--- src/rtl/ped_out_merge.sv ---
// rtl/ped_out_merge.sv - merges ped64 leaf and result streams into tagged, framed output beats
// Two 2-entry skid FIFOs feed one output register; a two-state FSM frames leaves then one result.

module ped_out_merge_fifo #(
    parameter int W = 8
) (
    input  logic         i_clk,
    input  logic         i_rst_n,
    input  logic         i_wr,
    input  logic [W-1:0] i_wdata,
    input  logic         i_pop,
    output logic         o_rdy,
    output logic         o_empty,
    output logic [W-1:0] o_rdata
);
    logic [W-1:0] mem [0:1];
    logic         wr_ptr;
    logic         rd_ptr;
    logic [1:0]   count;
    logic         wr_en;

    // Ready comes only from the registered count, so a pop never raises it combinationally.
    assign o_rdy   = (count != 2'd2);
    assign o_empty = (count == 2'd0);
    assign o_rdata = mem[rd_ptr];
    assign wr_en   = i_wr && o_rdy;

    always_ff @(posedge i_clk or negedge i_rst_n) begin
        if (!i_rst_n) begin
            wr_ptr <= 1'b0;
            rd_ptr <= 1'b0;
            count  <= 2'd0;
        end else begin
            if (wr_en) wr_ptr <= ~wr_ptr;
            if (i_pop) rd_ptr <= ~rd_ptr;
            unique case ({wr_en, i_pop})
                2'b10:   count <= count + 2'd1;
                2'b01:   count <= count - 2'd1;
                default: count <= count;
            endcase
        end
    end

    always_ff @(posedge i_clk) begin
        if (wr_en) mem[wr_ptr] <= i_wdata;
    end
endmodule

module ped_out_merge #(
    parameter int FIELD_SIZE = 253,
    parameter int MAX_LVS    = 16
) (
    input  logic                  i_clk,
    input  logic                  i_rst_n,
    input  logic                  i_lvs_vld,
    input  logic [FIELD_SIZE-1:0] i_lvs,
    input  logic                  i_lvs_last,
    output logic                  o_lvs_rdy,
    input  logic                  i_res_vld,
    input  logic [FIELD_SIZE-1:0] i_res,
    output logic                  o_res_rdy,
    output logic                  o_vld,
    output logic [FIELD_SIZE-1:0] o_data,
    output logic                  o_tag,
    output logic [7:0]            o_idx,
    output logic                  o_eop,
    input  logic                  i_rdy,
    output logic [15:0]           o_frm_cnt,
    output logic                  o_err
);
    typedef enum logic {S_LVS, S_RES} state_t;

    localparam logic [7:0] MAX_CNT = 8'(MAX_LVS);

    state_t                state, state_nxt;
    logic [7:0]            beat_idx, beat_idx_nxt;
    logic                  pop_lvs, pop_res, err_set, out_free;
    logic                  lvs_empty, res_empty, lvs_last;
    logic [FIELD_SIZE-1:0] lvs_data, res_data;

    ped_out_merge_fifo #(.W(FIELD_SIZE + 1)) u_lvs_fifo (
        .i_clk   (i_clk),
        .i_rst_n (i_rst_n),
        .i_wr    (i_lvs_vld),
        .i_wdata ({i_lvs, i_lvs_last}),
        .i_pop   (pop_lvs),
        .o_rdy   (o_lvs_rdy),
        .o_empty (lvs_empty),
        .o_rdata ({lvs_data, lvs_last})
    );

    ped_out_merge_fifo #(.W(FIELD_SIZE)) u_res_fifo (
        .i_clk   (i_clk),
        .i_rst_n (i_rst_n),
        .i_wr    (i_res_vld),
        .i_wdata (i_res),
        .i_pop   (pop_res),
        .o_rdy   (o_res_rdy),
        .o_empty (res_empty),
        .o_rdata (res_data)
    );

    assign out_free = !o_vld || i_rdy;
    assign o_eop    = o_tag;

    always_ff @(posedge i_clk or negedge i_rst_n) begin
        if (!i_rst_n) begin
            state    <= S_LVS;
            beat_idx <= 8'd0;
        end else begin
            state    <= state_nxt;
            beat_idx <= beat_idx_nxt;
        end
    end

    always_comb begin
        state_nxt    = state;
        beat_idx_nxt = beat_idx;
        pop_lvs      = 1'b0;
        pop_res      = 1'b0;
        err_set      = 1'b0;
        unique case (state)
            S_LVS: begin
                if (out_free && !lvs_empty) begin
                    pop_lvs      = 1'b1;
                    beat_idx_nxt = beat_idx + 8'd1;
                    // A frame that reaches MAX_LVS leaves is closed as if last had been seen.
                    if (lvs_last || (beat_idx + 8'd1 == MAX_CNT)) begin
                        state_nxt = S_RES;
                        err_set   = !lvs_last;
                    end
                end
            end
            S_RES: begin
                if (out_free && !res_empty) begin
                    pop_res      = 1'b1;
                    beat_idx_nxt = 8'd0;
                    state_nxt    = S_LVS;
                end
            end
            default: state_nxt = S_LVS;
        endcase
    end

    always_ff @(posedge i_clk or negedge i_rst_n) begin
        if (!i_rst_n) begin
            o_vld     <= 1'b0;
            o_data    <= '0;
            o_tag     <= 1'b0;
            o_idx     <= 8'd0;
            o_frm_cnt <= 16'd0;
            o_err     <= 1'b0;
        end else begin
            if (pop_lvs) begin
                o_vld  <= 1'b1;
                o_data <= lvs_data;
                o_tag  <= 1'b0;
                o_idx  <= beat_idx;
            end else if (pop_res) begin
                o_vld  <= 1'b1;
                o_data <= res_data;
                o_tag  <= 1'b1;
                o_idx  <= beat_idx;
            end else if (i_rdy) begin
                o_vld <= 1'b0;
            end
            if (o_vld && i_rdy && o_tag) o_frm_cnt <= o_frm_cnt + 16'd1;
            if (err_set) o_err <= 1'b1;
        end
    end
endmodule

--- config.mk ---
export PLATFORM = ihp-sg13g2
export DESIGN_NAME = ped_out_merge
export DESIGN_NICKNAME = d
export VERILOG_FILES = /design/src/rtl/ped_out_merge.sv
export SDC_FILE = /design/constraint.sdc
export NUM_CORES = 1
export LEC_CHECK = 0
export ABC_AREA = 1
export BUFFER_PORTS_ARGS = -buffer_cell sg13g2_buf_2
export CORE_MARGIN = 24
export CORE_UTILIZATION = 45
export DETAILED_ROUTE_END_ITERATION = 8
export PLACE_DENSITY = 0.71
export SYNTH_ARGS = -nofsm -noshare
export SYNTH_HDL_FRONTEND = slang
export SYNTH_SLANG_ARGS = --single-unit
--- constraint.sdc ---
create_clock -name i_clk -period 1.6 [get_ports i_clk]
set_input_delay 0.08 -clock i_clk [delete_from_list [all_inputs] [get_ports i_clk]]
set_output_delay 0.08 -clock i_clk [all_outputs]
set_load 0.01 [all_outputs]
--- ihp-sg13g2_excerpts/config.mk ---
# From ihp-sg13g2/config.mk (excerpt)
# The design's config.mk overrides what is set with ?=.
export DONT_USE_CELLS += \
sg13g2_lgcp_1 \
sg13g2_sighold \
sg13g2_slgcp_1 \
sg13g2_dfrbp_2
export IO_PLACER_V ?= Metal2
export IO_PLACER_H ?= Metal3
export CORE_MARGIN ?= 17.5
export PLACE_DENSITY ?= 0.65
export MIN_ROUTING_LAYER    ?= Metal2
export MAX_ROUTING_LAYER    ?= Metal5
--- ihp-sg13g2_excerpts/tech.lef ---
# From ihp-sg13g2/lef/sg13g2_tech.lef (excerpt)
LAYER Metal1
  TYPE ROUTING ;
  DIRECTION HORIZONTAL ;
  PITCH 0.42 ;
  WIDTH 0.16 ;
END Metal1
LAYER Metal2
  TYPE ROUTING ;
  DIRECTION VERTICAL ;
  PITCH 0.48 ;
  WIDTH 0.20 ;
END Metal2
LAYER Metal3
  TYPE ROUTING ;
  DIRECTION HORIZONTAL ;
  PITCH 0.42 ;
  WIDTH 0.20 ;
END Metal3
LAYER Metal4
  TYPE ROUTING ;
  DIRECTION VERTICAL ;
  PITCH 0.48 ;
  WIDTH 0.20 ;
END Metal4
LAYER Metal5
  TYPE ROUTING ;
  DIRECTION HORIZONTAL ;
  PITCH 0.42 ;
  WIDTH 0.20 ;
END Metal5
# From ihp-sg13g2/lef/sg13g2_stdcell.lef (excerpt)
SITE CoreSite
  CLASS CORE ;
  SIZE 0.48 BY 3.78 ;
END CoreSite
--- ihp-sg13g2_excerpts/setRC.tcl ---
# From ihp-sg13g2/setRC.tcl (excerpt)
# Resistance in kohm and capacitance in pF, per um of wire. Final timing uses extracted values instead.
set_layer_rc -layer Metal2 -resistance 2.53519E-03 -capacitance 1.69121E-04
set_layer_rc -layer Metal3 -resistance 1.54329E-03 -capacitance 1.82832E-04
set_layer_rc -layer Metal4 -resistance 6.31424E-04 -capacitance 1.66454E-04
set_layer_rc -layer Metal5 -resistance 6.84051E-04 -capacitance 8.57431E-05
set_wire_rc -signal -resistance 2.07259E-03 -capacitance 1.73072E-04
set_wire_rc -clock -resistance 2.48603E-03 -capacitance 1.44812E-04
--- ihp-sg13g2_excerpts/cells.lib ---
/* Excerpt of the cell library that the flow read, with its values unchanged. It holds, for a
   selection of cell families, the type with the most total area after synthesis (run 1). Some cells
   of the worst setup path after synthesis (run 1) are included. Delay tables are given for some
   arcs of that path. Further tables are examples, with their first few index points only.
   Everything else is left out. */
/* ihp-sg13g2/lib/sg13g2_stdcell_typ_1p20V_25C.lib */
library (sg13g2_stdcell_typ_1p20V_25C) {
  delay_model : table_lookup;
  capacitive_load_unit (1,pf);
  leakage_power_unit : "1pW";
  time_unit : "1ns";
  voltage_unit : "1V";
  input_threshold_pct_fall : 50;
  input_threshold_pct_rise : 50;
  nom_temperature : 25;
  nom_voltage : 1.2;
  output_threshold_pct_fall : 50;
  output_threshold_pct_rise : 50;
  slew_lower_threshold_pct_fall : 20;
  slew_lower_threshold_pct_rise : 20;
  slew_upper_threshold_pct_fall : 80;
  slew_upper_threshold_pct_rise : 80;
  operating_conditions (sg13g2_stdcell_typ_1p20V_25C) {
    process : 1;
    temperature : 25;
    voltage : 1.2;
  }
  power_lut_template (POWER_7x7ds1) {
    variable_1 : input_transition_time;
    variable_2 : total_output_net_capacitance;
  }
  lu_table_template (TIMING_DELAY_7x7ds1) {
    variable_1 : input_net_transition;
    variable_2 : total_output_net_capacitance;
  }
  power_lut_template (passive_POWER_7x1ds1) {
    variable_1 : input_transition_time;
  }
  cell (sg13g2_a21o_1) {
    area : 12.7008;
    cell_leakage_power : 158.296;
    pin (X) {
      direction : "output";
      function : "((A1*A2)+B1)";
    }
    pin (A1) {
      direction : "input";
      capacitance : 0.00271758;
    }
    pin (A2) {
      direction : "input";
      capacitance : 0.00280734;
    }
    pin (B1) {
      direction : "input";
      capacitance : 0.00263163;
    }
  }
  cell (sg13g2_buf_4) {
    area : 14.5152;
    pin (X) {
      direction : "output";
      function : "A";
      timing () {
        related_pin : "A";
        timing_sense : positive_unate;
        timing_type : combinational;
        cell_fall (TIMING_DELAY_7x7ds1) {
          index_1 ("0.0186, 0.0966, 0.174, 0.3294, 0.6408, 1.263, 2.5074");
          index_2 ("0.001, 0.0936, 0.156, 0.2592, 0.432, 0.72, 1.2");
          values ( \
            "0.0624446, 0.126646, 0.162059, 0.219971, 0.3164, 0.47678, 0.744084", \
            "0.0998451, 0.165055, 0.200625, 0.258456, 0.354944, 0.515315, 0.782426", \
            "0.124525, 0.191821, 0.227359, 0.285247, 0.381483, 0.541902, 0.809068", \
            "0.159644, 0.231784, 0.267445, 0.325087, 0.421314, 0.581694, 0.848629", \
            "0.206049, 0.287523, 0.324136, 0.381138, 0.476863, 0.636349, 0.903047", \
            "0.260422, 0.356317, 0.393672, 0.451581, 0.546171, 0.704788, 0.970741", \
            "0.316414, 0.433542, 0.476436, 0.536923, 0.632485, 0.792146, 1.05667" \
          );
        }
      }
    }
    pin (A) {
      direction : "input";
      capacitance : 0.00370215;
    }
  }
  cell (sg13g2_dfrbpq_1) {
    area : 48.9888;
    cell_leakage_power : 510.516;
    pin (Q) {
      direction : "output";
      function : "IQ";
      timing () {
        related_pin : "CLK";
        timing_sense : non_unate;
        timing_type : rising_edge;
        cell_rise (TIMING_DELAY_7x7ds1) {
          index_1 ("0.0186, 0.0966, 0.174, 0.3294, 0.6408, 1.263, 2.5074");
          index_2 ("0.001, 0.0234, 0.039, 0.0648, 0.108, 0.18, 0.3");
          values ( \
            "0.156312, 0.221556, 0.264872, 0.336742, 0.456284, 0.655461, 0.98727", \
            "0.193883, 0.259702, 0.303134, 0.374646, 0.494267, 0.693571, 1.02603", \
            "0.219552, 0.28525, 0.328671, 0.400172, 0.519756, 0.718981, 1.05283", \
            "0.258003, 0.323679, 0.367198, 0.438686, 0.558207, 0.75734, 1.0894", \
            "0.313349, 0.378983, 0.422406, 0.494019, 0.613563, 0.812697, 1.14462", \
            "0.389671, 0.455303, 0.498808, 0.570266, 0.689911, 0.889149, 1.22102", \
            "0.492522, 0.55849, 0.601935, 0.673454, 0.793027, 0.992345, 1.32417" \
          );
        }
      }
    }
    pin (CLK) {
      direction : "input";
      capacitance : 0.00276968;
      internal_power () {
        rise_power (passive_POWER_7x1ds1) {
          index_1 ("0.0186, 0.0966, 0.174");
          values ( \
            "0.0110468, 0.0106605, 0.0106869" \
          );
        }
      }
    }
    pin (D) {
      direction : "input";
      capacitance : 0.00141962;
    }
    pin (RESET_B) {
      direction : "input";
      capacitance : 0.00508666;
    }
    ff (IQ,IQN) {
      clear : "RESET_B'";
      clocked_on : "CLK";
      next_state : "D";
    }
  }
  cell (sg13g2_inv_1) {
    area : 5.4432;
    cell_leakage_power : 63.0032;
    pin (Y) {
      direction : "output";
      function : "!(A)";
    }
    pin (A) {
      direction : "input";
      capacitance : 0.00286745;
    }
  }
  cell (sg13g2_nand2_1) {
    area : 7.2576;
    cell_leakage_power : 81.2456;
    pin (Y) {
      direction : "output";
      function : "!(A*B)";
    }
    pin (A) {
      direction : "input";
      capacitance : 0.00288593;
    }
    pin (B) {
      direction : "input";
      capacitance : 0.00297812;
    }
  }
  cell (sg13g2_nand3_1) {
    area : 9.072;
    pin (Y) {
      direction : "output";
      function : "!(A*B*C)";
      timing () {
        related_pin : "A";
        timing_sense : negative_unate;
        timing_type : combinational;
        cell_fall (TIMING_DELAY_7x7ds1) {
          index_1 ("0.0186, 0.0966, 0.174, 0.3294, 0.6408, 1.263, 2.5074");
          index_2 ("0.001, 0.0234, 0.039, 0.0648, 0.108, 0.18, 0.3");
          values ( \
            "0.0439296, 0.180243, 0.273306, 0.426913, 0.684112, 1.11264, 1.82685", \
            "0.0694206, 0.217081, 0.310674, 0.464647, 0.722055, 1.15111, 1.86538", \
            "0.0856332, 0.252329, 0.347774, 0.502035, 0.759518, 1.18809, 1.90242", \
            "0.108146, 0.311207, 0.416124, 0.575859, 0.834069, 1.2623, 1.97746", \
            "0.140848, 0.401689, 0.527262, 0.708536, 0.98259, 1.41476, 2.12781", \
            "0.187646, 0.531913, 0.692326, 0.915855, 1.23504, 1.70455, 2.43509", \
            "0.254861, 0.712685, 0.926169, 1.21319, 1.61689, 2.17871, 2.99382" \
          );
        }
      }
    }
    pin (A) {
      direction : "input";
      capacitance : 0.00287977;
    }
    pin (B) {
      direction : "input";
      capacitance : 0.00300949;
    }
    pin (C) {
      direction : "input";
      capacitance : 0.00297917;
    }
  }
  cell (sg13g2_o21ai_1) {
    area : 9.072;
    cell_leakage_power : 126.64;
    pin (Y) {
      direction : "output";
      function : "!((A1+A2)*B1)";
      internal_power () {
        related_pin : "B1";
        rise_power (POWER_7x7ds1) {
          index_1 ("0.0186, 0.0966, 0.174");
          index_2 ("0.001, 0.0234");
          values ( \
            "0.00172614, 0.00224959", \
            "0.00156982, 0.00200902", \
            "0.00172095, 0.00186158" \
          );
        }
      }
    }
    pin (A1) {
      direction : "input";
      capacitance : 0.00337155;
    }
    pin (A2) {
      direction : "input";
      capacitance : 0.0033406;
    }
    pin (B1) {
      direction : "input";
      capacitance : 0.00320963;
    }
  }
}
=== Use of the excerpt's cells after synthesis (run 1) ===
{| class="wikitable"
|+ Instances and area
! cell !! number !! total area (µm²)
|-
| dfrbpq_1 || 1311 || 64224.3
|-
| o21ai_1 || 1540 || 13970.9
|-
| nand2_1 || 1051 || 7627.7
|-
| inv_1 || 783 || 4262.0
|-
| a21o_1 || 255 || 3238.7
|-
| nand3_1 || 11 || 99.8
|-
| buf_4 || 3 || 43.5
|-
| other types (19) || 1550 || 14014.2
|-
| all cells || 6504 || 107481.2
|}

=== Worst setup path after synthesis (run 1), arc by arc ===
OpenSTA, ideal clock, no wires.

* Path kind: reg-to-reg
* Clock arrival at the launching flip-flop: 0.0000 ns

{| class="wikitable"
|+ Arcs
! cell !! arc !! edge in and out !! input transition (ns) !! load capacitance (pF) !! arc delay (ns) !! output arrival (ns)
|-
| dfrbpq_1 || CLK -> Q || rise -> rise || 0.0000 || 0.0187 || 0.1988 || 0.1988
|-
| buf_8 || A -> X || rise -> rise || 0.0851 || 0.0180 || 0.0949 || 0.2937
|-
| nand2_2 || B -> Y || rise -> fall || 0.0256 || 0.0076 || 0.0502 || 0.3439
|-
| nor3_2 || C -> Y || fall -> rise || 0.0488 || 0.0029 || 0.0640 || 0.4079
|-
| nand4_1 || A -> Y || rise -> fall || 0.0597 || 0.0036 || 0.0917 || 0.4996
|-
| buf_4 || A -> X || fall -> fall || 0.0849 || 0.0159 || 0.1047 || 0.6043
|-
| nor3_2 || C -> Y || fall -> rise || 0.0294 || 0.0141 || 0.1091 || 0.7134
|-
| nand3_1 || A -> Y || rise -> fall || 0.1248 || 0.0036 || 0.0929 || 0.8063
|-
| buf_4 || A -> X || fall -> fall || 0.0719 || 0.0159 || 0.0984 || 0.9047
|-
| nor3_2 || C -> Y || fall -> rise || 0.0289 || 0.0197 || 0.1344 || 1.0391
|-
| nand3_1 || A -> Y || rise -> fall || 0.1586 || 0.0051 || 0.1120 || 1.1511
|-
| xnor2_1 || B -> Y || fall -> fall || 0.0888 || 0.0014 || 0.1025 || 1.2537
|}

* Data arrival time: 1.2537 ns
* Required time: 1.4770 ns
* Slack: 0.2233 ns

==> impl_results.rst, run 1 <==
.. list-table::
   :header-rows: 1

   * - Metric
     - Value
   * - All-Layer GR Usage
     - 0.122
   * - Port buffer count
     - 794
   * - DRC errors left
     - 0
   * - Die boundary width
     - 537 µm
   * - Count of cell instances traversed by the critical path
     - 8
   * - Top cell family by delay on the critical path
     - buffers and inverters
   * - P_leak
     - 6920 nW
   * - Synth warn
     - 1
   * - Top flip-flop cell by instance count after synthesis
     - dfrbpq_1
   * - Commonest cells after routing, fill and taps aside
     - 1540 x o21ai_1, 1310 x dfrbpq_1, 1051 x nand2_1, 1014 x tiehi, 979 x buf_2
   * - Violations in the final reports
     - fanout limit
   * - Share of the yosys chip area belonging to registers
     - 0.598
   * - Final standard cell area without fillers
     - 145000 µm²
   * - Filler-free cell count of the finished design
     - 9454
   * - Sum of negative setup slack
     - 0 ns
   * - Die area
     - 288000 µm²
   * - Core region area
     - 236000 µm²
   * - Mean post-synth cell area
     - 16.5 µm²
   * - Final #Nets
     - 9962
   * - Crit Path Category
     - flop to flop
   * - Outcome
     - finished, violations left
   * - Detailed-route vias per instance
     - 5.67
   * - Fin Clk Skew
     - 0.0222 ns
   * - Final critical-path share of the clock period
     - 0.919
   * - Count of cells along the worst register-to-register path
     - 8
   * - Max Buffers Root-to-Sink
     - 4
   * - Maximum number of pins on one net before global-route repair
     - 17
   * - Unrepaired setup endpoints after global routing
     - false
   * - HPWL after detailed placement
     - 209 mm
   * - Cell area power density
     - 1000 nW/µm²
   * - Achievable Freq
     - 680 MHz
   * - Number of setup buffers added after CTS
     - 0
   * - Antenna-violating nets left
     - 0
   * - Weighted congestion reported at the end of routability-driven placement
     - 0.602
   * - Worst path max stage delay
     - 0.21 ns
   * - Detailed router's first-iteration violation count
     - 3379
   * - IR drop worst, VDD
     - 87.6 mV
   * - CTS clock-pin slew for the worst setup and hold paths
     - 0.03 ns
   * - Worst path cell trace
     - nand2b_1, o21ai_1, nor2_1, nor2_1, buf_8, buf_1, buf_1, a21o_1
   * - Tap cells
     - 0
   * - Number of different library cells in the post-synthesis netlist
     - 26
   * - Post-synthesis cell count
     - 6504
   * - Leftover overflow at the end of global routing
     - 0
   * - Critical Path Slowest Stage Cell
     - buf_1
   * - Most frequent standard cell in the layout excluding fill and tap cells
     - o21ai_1
   * - Setup WS pre-CTS
     - 0.0313 ns
   * - Worst-Margin Slew
     - 0.332 ns
   * - Number of max-cap violations
     - 0
   * - Flip-flop and latch count after synthesis
     - 1311
   * - CP Buf/Inv Count
     - 3
   * - # H-tree levels
     - 5
   * - Count of pins on the block boundary
     - 795
   * - Number of clock sinks seen by CTS
     - 1311
   * - Number of hold violations in the final report
     - 0
   * - Max-Slew Margin vs Limit
     - 0.868
   * - Ratio of cells with drive above 1 in the final layout
     - 0.142
   * - Via total after detailed routing
     - 53633
   * - Post-route setup slack
     - 0.129 ns
   * - Worst hold path stage count
     - 4
   * - Layout-stage area growth over the synthesis result
     - 35.3%
   * - Vias in the first global route
     - 54285
   * - Register-to-register setup slack
     - 0.13 ns
   * - CTS tree
     - built
   * - Crit path arrival time
     - 1.78 ns
   * - Kind of end point of the critical path
     - flop
   * - Final wirelength
     - 280 mm
   * - Classification of the worst-slack hold path
     - input pin to flop
   * - Mapped cell area
     - 107000 µm²
   * - Wirelength per Cell
     - 29.6 µm
   * - Initial Utilization
     - 0.455
   * - Number of buffers inserted during clock tree synthesis
     - 213
   * - Root buf cell
     - buf_16
   * - Y dimension of the die
     - 537 µm
   * - Count of final max-slew check failures
     - 0
   * - Global-route wire length before repair
     - 409 mm
   * - Number of max-fanout violations in the final report
     - 1
   * - First-pass DRT Iterations
     - 5
   * - Type of origin of the critical path
     - flop
   * - Placement Rows
     - 128
   * - Maximum fanout count along the critical path
     - 8
   * - Clock Latency Late Sink
     - 0.45 ns
   * - Setup-failing EPs final
     - 0
   * - Required time of the critical path
     - 1.91 ns
   * - Filler Cell Count
     - 11317
   * - Number of placed instances with taps included
     - 8725
   * - Area after DPL
     - 127000 µm²
   * - Number of antenna violations at the first check in global routing
     - 3
   * - Final critical delay including setup and external delays
     - 1.47 ns
[tightest hold or removal path, cell delays in order]
cell and delay [ns]:
dlygate4sd3_1 0.36, buf_2 0.07, inv_1 0.04, o21ai_1 0.06
[logic make-up (layout without fill, tap and decap cells)]
group,Yosys count,count (layout),synth area share
flip-flops,1311,1311,0.598
XOR/XNOR,18,18,0.00243
other,1,1015,0.0000675
AND/OR/NAND/NOR,1848,1848,0.138
AO/OA/AOI/OAI,2058,2058,0.186
buffers and inverters,1266,3202,0.0749
multiplexers,2,2,0.000338
[Yosys cell counts (3+ instances only)]
cell / instances / area share
o21ai_1: 1540 / 0.13
dfrbpq_1: 1311 / 0.60
nand2_1: 1051 / 0.071
inv_1: 783 / 0.040
nand2b_1: 759 / 0.064
buf_1: 346 / 0.023
a21o_1: 255 / 0.030
a22oi_1: 247 / 0.025
buf_2: 132 / 0.011
a21oi_1: 16 / 0.0014
xnor2_1: 12 / 0.0016
nand3_1: 11 / 0.00093
nor2_1: 10 / 0.00068
xor2_1: 6 / 0.00081
nor2b_1: 5 / 0.00042
buf_4: 3 / 0.00041
nand2_2: 3 / 0.00030
nor3_2: 3 / 0.00046
[layout make-up]
| class | instances | area [µm²] | share of cell area |
|---|---|---|---|
| antenna | 1 | 5.44 | 0.0000374 |
| clock buffer | 217 | 9840 | 0.0677 |
| inverter | 784 | 4270 | 0.0294 |
| multi-input combinational | 3926 | 35200 | 0.242 |
| tie | 1014 | 7360 | 0.0506 |
| clock inverter | 1 | 5.44 | 0.0000374 |
| timing repair buffer | 2200 | 24500 | 0.168 |
| sequential | 1311 | 64200 | 0.442 |
[registers in the layout, summed over array words and instances (netlist names), 2 cells and up]
signal / count
u_lvs_fifo.count: 2
u_res_fifo.count: 2
o_frm_cnt: 16
u_lvs_fifo.mem: 508
u_res_fifo.mem: 506
o_data: 253
o_idx: 8
beat_idx: 8
[routing by layer]
metal   routed length, µm  track usage
Metal4              15800       0.0113
Metal3             127000        0.202
Metal5                216            0
Metal2             137000        0.283
[metrics by stage]
stage | hold slack (ns) | util | power, W
2_1_floorplan | 0.177 | - | 0.0961
3_3_place_gp | 0.269 | 0.538 | 0.113
5_1_grt | 0.0562 | 0.615 | 0.153
3_5_place_dp | 0.273 | 0.538 | 0.114
4_1_cts | 0.0417 | 0.615 | 0.145
6_report | 0.210 | 0.615 | 0.146
[timing repair]
item,CTS,global route
endpoints found under the hold margin,1030,0
gates resized for setup,0,3
setup endpoints to repair,0,25
hold buffers,510,0
[path summary, 6_finish.rpt]
path,endpoint,start
max in group asynchronous,o_data[185],i_rst_n
setup reg to reg,o_data[180],o_vld
min in group asynchronous,o_data[48],i_rst_n
hold / removal,u_lvs_fifo.mem[0][50],i_lvs[49]
setup / recovery,o_data[180],o_vld
hold reg to reg,u_lvs_fifo.mem[1][229],u_lvs_fifo.mem[1][229]
[where the power goes]
part           internal [W]  switching [W]
Clock                0.0197         0.0102
Combinational        0.0197         0.0240
Sequential           0.0663        0.00603
Total                 0.106         0.0402
Note: power is estimated with default switching activity, not from simulation.
==> inputs of run 2 (changes only) <==
--- a/config.mk
+++ b/config.mk
@@ -5,12 +5,12 @@
 export SDC_FILE = /design/constraint.sdc
 export NUM_CORES = 1
 export LEC_CHECK = 0
-export ABC_AREA = 1
 export BUFFER_PORTS_ARGS = -buffer_cell sg13g2_buf_2
 export CORE_MARGIN = 24
 export CORE_UTILIZATION = 45
 export DETAILED_ROUTE_END_ITERATION = 8
 export PLACE_DENSITY = 0.71
+export RECOVER_POWER = 25
 export SYNTH_ARGS = -nofsm -noshare
 export SYNTH_HDL_FRONTEND = slang
 export SYNTH_SLANG_ARGS = --single-unit
==> run 2 against run 1 <==
Against the previous run:
- the flow still finishes with violations (fanout limit)
- core utilization fell by 3.2 points
- critical path type unchanged
- clock power barely moved
- critical path depth fell by 1
- hold slack got worse by 0.012 ns
- sequential share of layout area rose by 1.8 points
- die area rose by 0.87%
- area after synthesis rose by 0.96%
- combinational power fell by 3%
- setup slack improved by 0.027 ns
- count of clock-buffer cells in the layout did not move
- largest cell class unchanged
- fmax rose by 1.8%
- clock skew fell by 0.0029 ns
==> impl_results.rst, run 2 <==
.. list-table::
   :header-rows: 1

   * - Metric
     - Value
   * - Share of the yosys chip area belonging to registers
     - 0.592
   * - Combinational share of power
     - 0.291
   * - Flip-flop and latch count after synthesis
     - 1311
   * - Count of pins on the block boundary
     - 795
   * - Y dimension of the die
     - 539 µm
   * - Synth warn
     - 1
   * - Number of clock sinks seen by CTS
     - 1311
   * - Internal power of the cells
     - 0.114 W
   * - Clk network pwr share
     - 0.204
   * - Post-synthesis cell count
     - 3733
   * - Detailed-route vias per instance
     - 5.49
   * - Max Buffers Root-to-Sink
     - 4
   * - Worst hold path stage count
     - 3
   * - Detailed router's first-iteration violation count
     - 1350
   * - Max FFs per register
     - 508
   * - Type of origin of the critical path
     - flop
   * - Via total after detailed routing
     - 35514
   * - Vias in the first global route
     - 40718
   * - Leading area contributor after synthesis
     - dfrbpq_1
   * - Switching part of the total power
     - 0.219
   * - Fin Clk Skew
     - 0.0193 ns
   * - Number of buffers inserted during clock tree synthesis
     - 213
   * - Most frequent standard cell in the layout excluding fill and tap cells
     - mux2_1
   * - Achievable Freq
     - 692 MHz
   * - Global-route wire length before repair
     - 330 mm
   * - Die boundary width
     - 539 µm
   * - Count leader, synth
     - mux2_1
   * - Hold path endpoint
     - u_res_fifo.mem[0][12]
   * - GR peak layer
     - Metal2
   * - Reg2reg start
     - u_lvs_fifo.count[0]
   * - Area after DPL
     - 122000 µm²
   * - Unrepaired setup endpoints after global routing
     - false
   * - CTS clock-pin slew for the worst setup and hold paths
     - 0.03 ns
   * - Max-Slew Margin vs Limit
     - 0.787
   * - Clock Latency Late Sink
     - 0.44 ns
   * - Outcome
     - finished, violations left
   * - Core region area
     - 239000 µm²
   * - Tap cells
     - 0
   * - Crit path arrival time
     - 1.76 ns
   * - Synth cell count leaders
     - 2040 x mux2_1, 1311 x dfrbpq_1, 101 x buf_8, 57 x buf_16, 51 x buf_1
   * - Compound-gate portion of the synthesized area
     - 0.00182
   * - Root buf cell
     - buf_16
   * - Area share of xor/xnor cells in the synthesized design
     - 0.00334
   * - Classification of the worst-slack hold path
     - input pin to flop
   * - Die area
     - 291000 µm²
   * - Final critical-path share of the clock period
     - 0.903
   * - Final wirelength
     - 230 mm
   * - Worst-Margin Slew
     - 0.535 ns
   * - Top Registers
     - u_lvs_fifo.mem: 508 flops, u_res_fifo.mem: 506 flops, o_data: 253 flops
   * - Weighted congestion reported at the end of routability-driven placement
     - 0.571
   * - Crit Path Category
     - flop to flop
   * - CTS tree
     - built
   * - Share of the synthesized area in the top cell type
     - 0.592
   * - Kind of end point of the critical path
     - flop
   * - Number of max-cap violations
     - 0
   * - Required time of the critical path
     - 1.91 ns
   * - Final standard cell area without fillers
     - 140000 µm²
   * - Count of cells along the worst register-to-register path
     - 7
   * - Inserted Diodes
     - 0
   * - Number of hold violations in the final report
     - 0
   * - Antenna-violating nets left
     - 0
   * - Metal3 global-route usage
     - 0.180
   * - Port buffer count
     - 794
   * - Cell area power density
     - 1040 nW/µm²
   * - Leftover overflow at the end of global routing
     - 0
   * - Worst Hold Launch
     - i_res[12]
   * - Maximum fanout count along the critical path
     - 8
   * - Register-to-register setup slack
     - 0.16 ns
   * - Final critical delay including setup and external delays
     - 1.44 ns
   * - Endpoint of the worst-slack reg-to-reg timing path
     - u_lvs_fifo.mem[1][39]
   * - Register share of total power
     - 0.505
   * - Simple-gate share of the synthesized area
     - 0.00543
   * - Filler-free cell count of the finished design
     - 6469
   * - Initial Utilization
     - 0.453
   * - Worst hold slack
     - 0.199 ns
   * - Sum of negative setup slack
     - 0 ns
   * - Top flip-flop cell by instance count after synthesis
     - dfrbpq_1
   * - Metal4 routing resource usage after global routing
     - 0.00144
   * - Final #Nets
     - 6978
   * - First-pass DRT Iterations
     - 5
   * - Placement Rows
     - 129
   * - Share of cell area taken by muxes after synthesis
     - 0.341
   * - # H-tree levels
     - 5
   * - Largest family of logic cells by synthesized area
     - multiplexers
   * - Metal2 usage in global routing
     - 0.220
   * - Commonest cells after routing, fill and taps aside
     - 2040 x mux2_1, 1311 x dfrbpq_1, 1014 x tiehi, 745 x buf_2, 510 x dlygate4sd3_1
   * - Maximum number of pins on one net before global-route repair
     - 17
   * - IR drop worst, VDD
     - 20.7 mV
   * - Switching Power
     - 0.0318 W
   * - HPWL after detailed placement
     - 179 mm
   * - Setup-failing EPs final
     - 0
   * - Mean post-synth cell area
     - 29.1 µm²
   * - P_leak
     - 7530 nW
   * - All-Layer GR Usage
     - 0.0996
   * - Number of max-fanout violations in the final report
     - 1
   * - Layout-stage area growth over the synthesis result
     - 28.7%
   * - Number of setup buffers added after CTS
     - 0
   * - Mapped cell area
     - 109000 µm²
   * - Count of final max-slew check failures
     - 0
   * - Number of different library cells in the post-synthesis netlist
     - 35
   * - Ratio of cells with drive above 1 in the final layout
     - 0.162
   * - Wirelength per Cell
     - 35.6 µm
   * - Violations in the final reports
     - fanout limit
   * - Top cells by area in the synthesized netlist
     - dfrbpq_1 59%, mux2_1 34%, buf_16 2.4%, buf_8 2.2%, buf_4 0.51%
   * - Number of antenna violations at the first check in global routing
     - 4
   * - Most flops, register
     - u_lvs_fifo.mem
   * - Number of placed instances with taps included
     - 5741
   * - DRC errors left
     - 0
[run 2: cell types whose count changed in the layout (fill, tap and decap cells not counted), moves of 246 or more]
cell / change
o21ai_1: -1533
mux2_1: +2038
nand2b_1: -756
inv_1: -776
nand2_1: -1038
a21o_1: -250
a22oi_1: -246
[run 2: per-layer routing]
layer   vias up  routed length (µm)
Metal1    18975                   -
Metal2    16279              114000
Metal3      248              113000
Metal4       12                2500
Metal5        -                 436
[run 2: layout make-up]
class                      count  area (µm²)
clock buffer                 217        9840
clock inverter                 1        5.44
fill                       11227       99800
inverter                       7        38.1
multi-input combinational   2145       38200
sequential                  1311       64200
tie                         1014        7360
timing repair buffer        1774       20000
[run 2: what timing repair did]
| action | 4_1_cts | 5_1_grt |
|---|---|---|
| hold buffers | 510 | 0 |
| endpoints found under the hold margin | 1026 | 0 |
| gates resized for setup | 0 | 0 |
[run 2: cells by family after synthesis]
| group | after synthesis |
|---|---|
| multiplexers | 2040 |
| flip-flops | 1311 |
| buffers and inverters | 276 |
| AND/OR/NAND/NOR | 61 |
| XOR/XNOR | 25 |
| AO/OA/AOI/OAI | 19 |
| other | 1 |
[run 2: worst max-delay path, stage by stage (launching register included)]
cell and delay [ns]:
dfrbpq_1 0.22, nand2b_1 0.13, nand3_1 0.22, buf_8 0.17, buf_4 0.12, buf_2 0.09
buf_1 0.19, mux2_1 0.19
[run 2: per-stage QoR]
step	setup slack (ns)	util	total power, W
2_1_floorplan	0.414	-	0.105
4_1_cts	0.0884	0.586	0.147
5_1_grt	0.0589	0.583	0.152
6_report	0.155	0.583	0.146
3_3_place_gp	0.188	0.509	0.115
3_5_place_dp	0.0859	0.510	0.116
[run 2: how the worst max path moves through the flow]
stage          slack [ns]  cells past startpoint                start               endpoint
4_1_cts              0.09                      7  u_lvs_fifo.count[0]  u_lvs_fifo.mem[1][39]
6_report             0.16                      7  u_lvs_fifo.count[0]  u_lvs_fifo.mem[1][39]
5_1_grt              0.06                      7  u_lvs_fifo.count[0]  u_lvs_fifo.mem[0][65]
3_5_place_dp         0.09                      7  u_lvs_fifo.count[0]  u_lvs_fifo.mem[1][39]
3_3_place_gp         0.19                      7                o_eop           o_frm_cnt[7]
2_1_floorplan        0.41                      9  u_res_fifo.count[0]              o_data[0]
[run 2: power groups by stage]
stage	registers, W	clock network (W)	logic (W)
floorplan	0.0720	0	0.0335
global placement	0.0735	0	0.0415
detailed placement	0.0739	0	0.0420
CTS	0.0736	0.0299	0.0431
global route	0.0747	0.0311	0.0456
finish	0.0735	0.0297	0.0424
==> inputs of run 3 (changes only) <==
--- a/config.mk
+++ b/config.mk
@@ -7,10 +7,11 @@
 export LEC_CHECK = 0
 export BUFFER_PORTS_ARGS = -buffer_cell sg13g2_buf_2
 export CORE_MARGIN = 24
-export CORE_UTILIZATION = 45
+export CORE_UTILIZATION = 44
 export DETAILED_ROUTE_END_ITERATION = 8
-export PLACE_DENSITY = 0.71
+export PLACE_DENSITY = 0.7
 export RECOVER_POWER = 25
+export REMOVE_ABC_BUFFERS = 1
 export SYNTH_ARGS = -nofsm -noshare
 export SYNTH_HDL_FRONTEND = slang
 export SYNTH_SLANG_ARGS = --single-unit
==> run 3 against run 2 <==
Against the previous run:
- the flow still finishes with violations (fanout limit)
- fmax is 6.1% lower
- combinational power up 1%
- count of clock-buffer cells in the layout unchanged
- hold slack improved by 0.013 ns
- via count increased by 2.4%
- routed wire length rose by 3.2%
==> impl_results.rst, run 3 (synthesis results as in run 2) <==
.. list-table::
   :header-rows: 1

   * - Metric
     - Value
   * - Outcome
     - finished, violations left
   * - Violations in the final reports
     - fanout limit
   * - GR peak layer
     - Metal2
   * - Worst path cell trace
     - dlygate4sd3_1, buf_1, buf_1, buf_1, buf_1
   * - Total chip power
     - 0.146 W
   * - Most flops, register
     - u_lvs_fifo.mem
   * - Area after DPL
     - 122000 µm²
   * - Detailed router's first-iteration violation count
     - 1487
   * - Cell with the most instances on the worst path
     - buf_1
   * - Leftover overflow at the end of global routing
     - 0
   * - Number of placed instances with taps included
     - 5766
   * - Inserted Diodes
     - 0
   * - Crit path arrival time
     - 1.76 ns
   * - Classification of the worst-slack hold path
     - input pin to flop
   * - Port buffer count
     - 794
   * - Vias in the first global route
     - 41569
   * - Number of setup buffers added after CTS
     - 0
   * - Number of hold violations in the final report
     - 0
   * - Count of cell instances traversed by the critical path
     - 5
   * - Sum of negative setup slack
     - 0 ns
   * - CTS tree
     - built
   * - Count of cells along the worst register-to-register path
     - 6
   * - Initial Utilization
     - 0.445
   * - Critical Path Source
     - i_rst_n
   * - Core region area
     - 244000 µm²
   * - Die area
     - 297000 µm²
   * - Final critical delay including setup and external delays
     - 1.54 ns
   * - CTS clock-pin slew for the worst setup and hold paths
     - 0.02 ns
   * - Number of max-fanout violations in the final report
     - 1
   * - Type of origin of the critical path
     - input pin
   * - First-pass DRT Iterations
     - 5
   * - Antenna-violating nets left
     - 0
   * - Number of clock sinks seen by CTS
     - 1311
   * - Post-route setup slack
     - 0.0618 ns
   * - Root buf cell
     - buf_16
   * - Setup WS pre-CTS
     - 0.0367 ns
   * - Crit Path Category
     - input pin to asynchronous set/reset pin
   * - Weighted congestion reported at the end of routability-driven placement
     - 0.587
   * - Critical Path Slowest Stage Cell
     - buf_1
   * - # H-tree levels
     - 5
   * - Register-to-register setup slack
     - 0.12 ns
   * - Y dimension of the die
     - 545 µm
   * - Number of max-cap violations
     - 0
   * - Filler-free cell count of the finished design
     - 6598
   * - Reg2reg start
     - u_res_fifo.count[0]
   * - Achievable Freq
     - 650 MHz
   * - IR drop worst, VDD
     - 24.1 mV
   * - Cell area power density
     - 1030 nW/µm²
   * - Clock Latency Late Sink
     - 0.45 ns
   * - Maximum fanout count along the critical path
     - 8
   * - Layout-stage area growth over the synthesis result
     - 30.5%
   * - Number of buffers inserted during clock tree synthesis
     - 213
   * - Metal4 routing resource usage after global routing
     - 0.00111
   * - Setup-failing EPs final
     - 0
   * - Top cell family by delay on the critical path
     - buffers and inverters
   * - All-Layer GR Usage
     - 0.101
   * - Count of final max-slew check failures
     - 0
   * - Tap cells
     - 0
   * - DRC errors left
     - 0
   * - Unrepaired setup endpoints after global routing
     - false
   * - Die boundary width
     - 545 µm
   * - Max FFs per register
     - 508
   * - Final critical-path share of the clock period
     - 0.961
   * - Worst path max stage delay
     - 0.42 ns
   * - Wirelength per Cell
     - 36.0 µm
   * - Ratio of cells with drive above 1 in the final layout
     - 0.164
   * - Max-Slew Margin vs Limit
     - 0.818
   * - Required time of the critical path
     - 1.82 ns
   * - P_leak
     - 7740 nW
   * - Max Buffers Root-to-Sink
     - 4
   * - Kind of end point of the critical path
     - asynchronous set/reset pin
   * - Top Registers
     - u_lvs_fifo.mem: 508 flops, u_res_fifo.mem: 506 flops, o_data: 253 flops
   * - Final wirelength
     - 237 mm
   * - Final #Nets
     - 7107
   * - Worst-Margin Slew
     - 0.457 ns
   * - Metal2 usage in global routing
     - 0.215
   * - Count of pins on the block boundary
     - 795
   * - Maximum number of pins on one net before global-route repair
     - 17
   * - Global-route wire length before repair
     - 341 mm
   * - Endpoint of the worst-slack reg-to-reg timing path
     - u_res_fifo.mem[1][211]
   * - HPWL after detailed placement
     - 183 mm
   * - Final standard cell area without fillers
     - 142000 µm²
   * - Number of antenna violations at the first check in global routing
     - 3
   * - Fin Clk Skew
     - 0.0215 ns
   * - Metal3 global-route usage
     - 0.190
   * - Commonest cells after routing, fill and taps aside
     - 2040 x mux2_1, 1311 x dfrbpq_1, 1014 x tiehi, 773 x buf_2, 614 x dlygate4sd3_1
   * - Timing endpoint of the critical path
     - o_data[238]
   * - Via total after detailed routing
     - 36378
   * - Most frequent standard cell in the layout excluding fill and tap cells
     - mux2_1
   * - CP Buf/Inv Count
     - 5
   * - Detailed-route vias per instance
     - 5.51
   * - Placement Rows
     - 130
[run 3: report_power, final]
| part | internal (W) | total (W) | switching [W] |
|---|---|---|---|
| combinational | 0.0269 | 0.0430 | 0.0161 |
| sequential | 0.0674 | 0.0737 | 0.00626 |
| clock | 0.0197 | 0.0297 | 0.0100 |
[run 3: area by class of cell]
cell class / instances / area, µm²
fill: 11375 / 102000
sequential: 1311 / 64200
multi-input combinational: 2145 / 38200
timing repair buffer: 1903 / 22000
clock buffer: 217 / 9840
tie: 1014 / 7360
inverter: 7 / 38.1
clock inverter: 1 / 5.44
[run 3: worst min path at each step]
stage               slack (ns)                      to  cells after the start          start
floorplan                 0.18             beat_idx[0]                      0        i_rst_n
global placement          0.27           o_frm_cnt[15]                      1  o_frm_cnt[15]
detailed placement        0.27           o_frm_cnt[15]                      1  o_frm_cnt[15]
CTS                     0.0002   u_res_fifo.mem[0][90]                      3      i_res[90]
global route             0.007  u_lvs_fifo.mem[1][106]                      3     i_lvs[105]
finish                    0.21  u_res_fifo.mem[0][179]                      3     i_res[179]
[run 3: tightest hold or removal path: cells and delay by family]
kind     cells  cell delay (ns)
mux          1             0.08
buf+inv      2             0.43
[run 3: what timing repair did]
item,4_1_cts,5_1_grt
hold buffers,613,1
hold endpoints to repair,1034,1
setup endpoints to repair,0,8
gates resized for setup,0,1
[run 3: layer usage]
metal | wire length (µm) | share of wire
Metal2 | 113000 | 0.48
Metal5 | 72 | 0.00030
Metal3 | 122000 | 0.51
Metal4 | 2480 | 0.010
[run 3: stage by stage]
stage	hold slack (ns)	utilization
6_report	0.211	0.581
5_1_grt	0.00666	0.581
4_1_cts	0.000166	0.582
3_5_place_dp	0.274	0.501
3_3_place_gp	0.272	0.501
2_1_floorplan	0.177	-
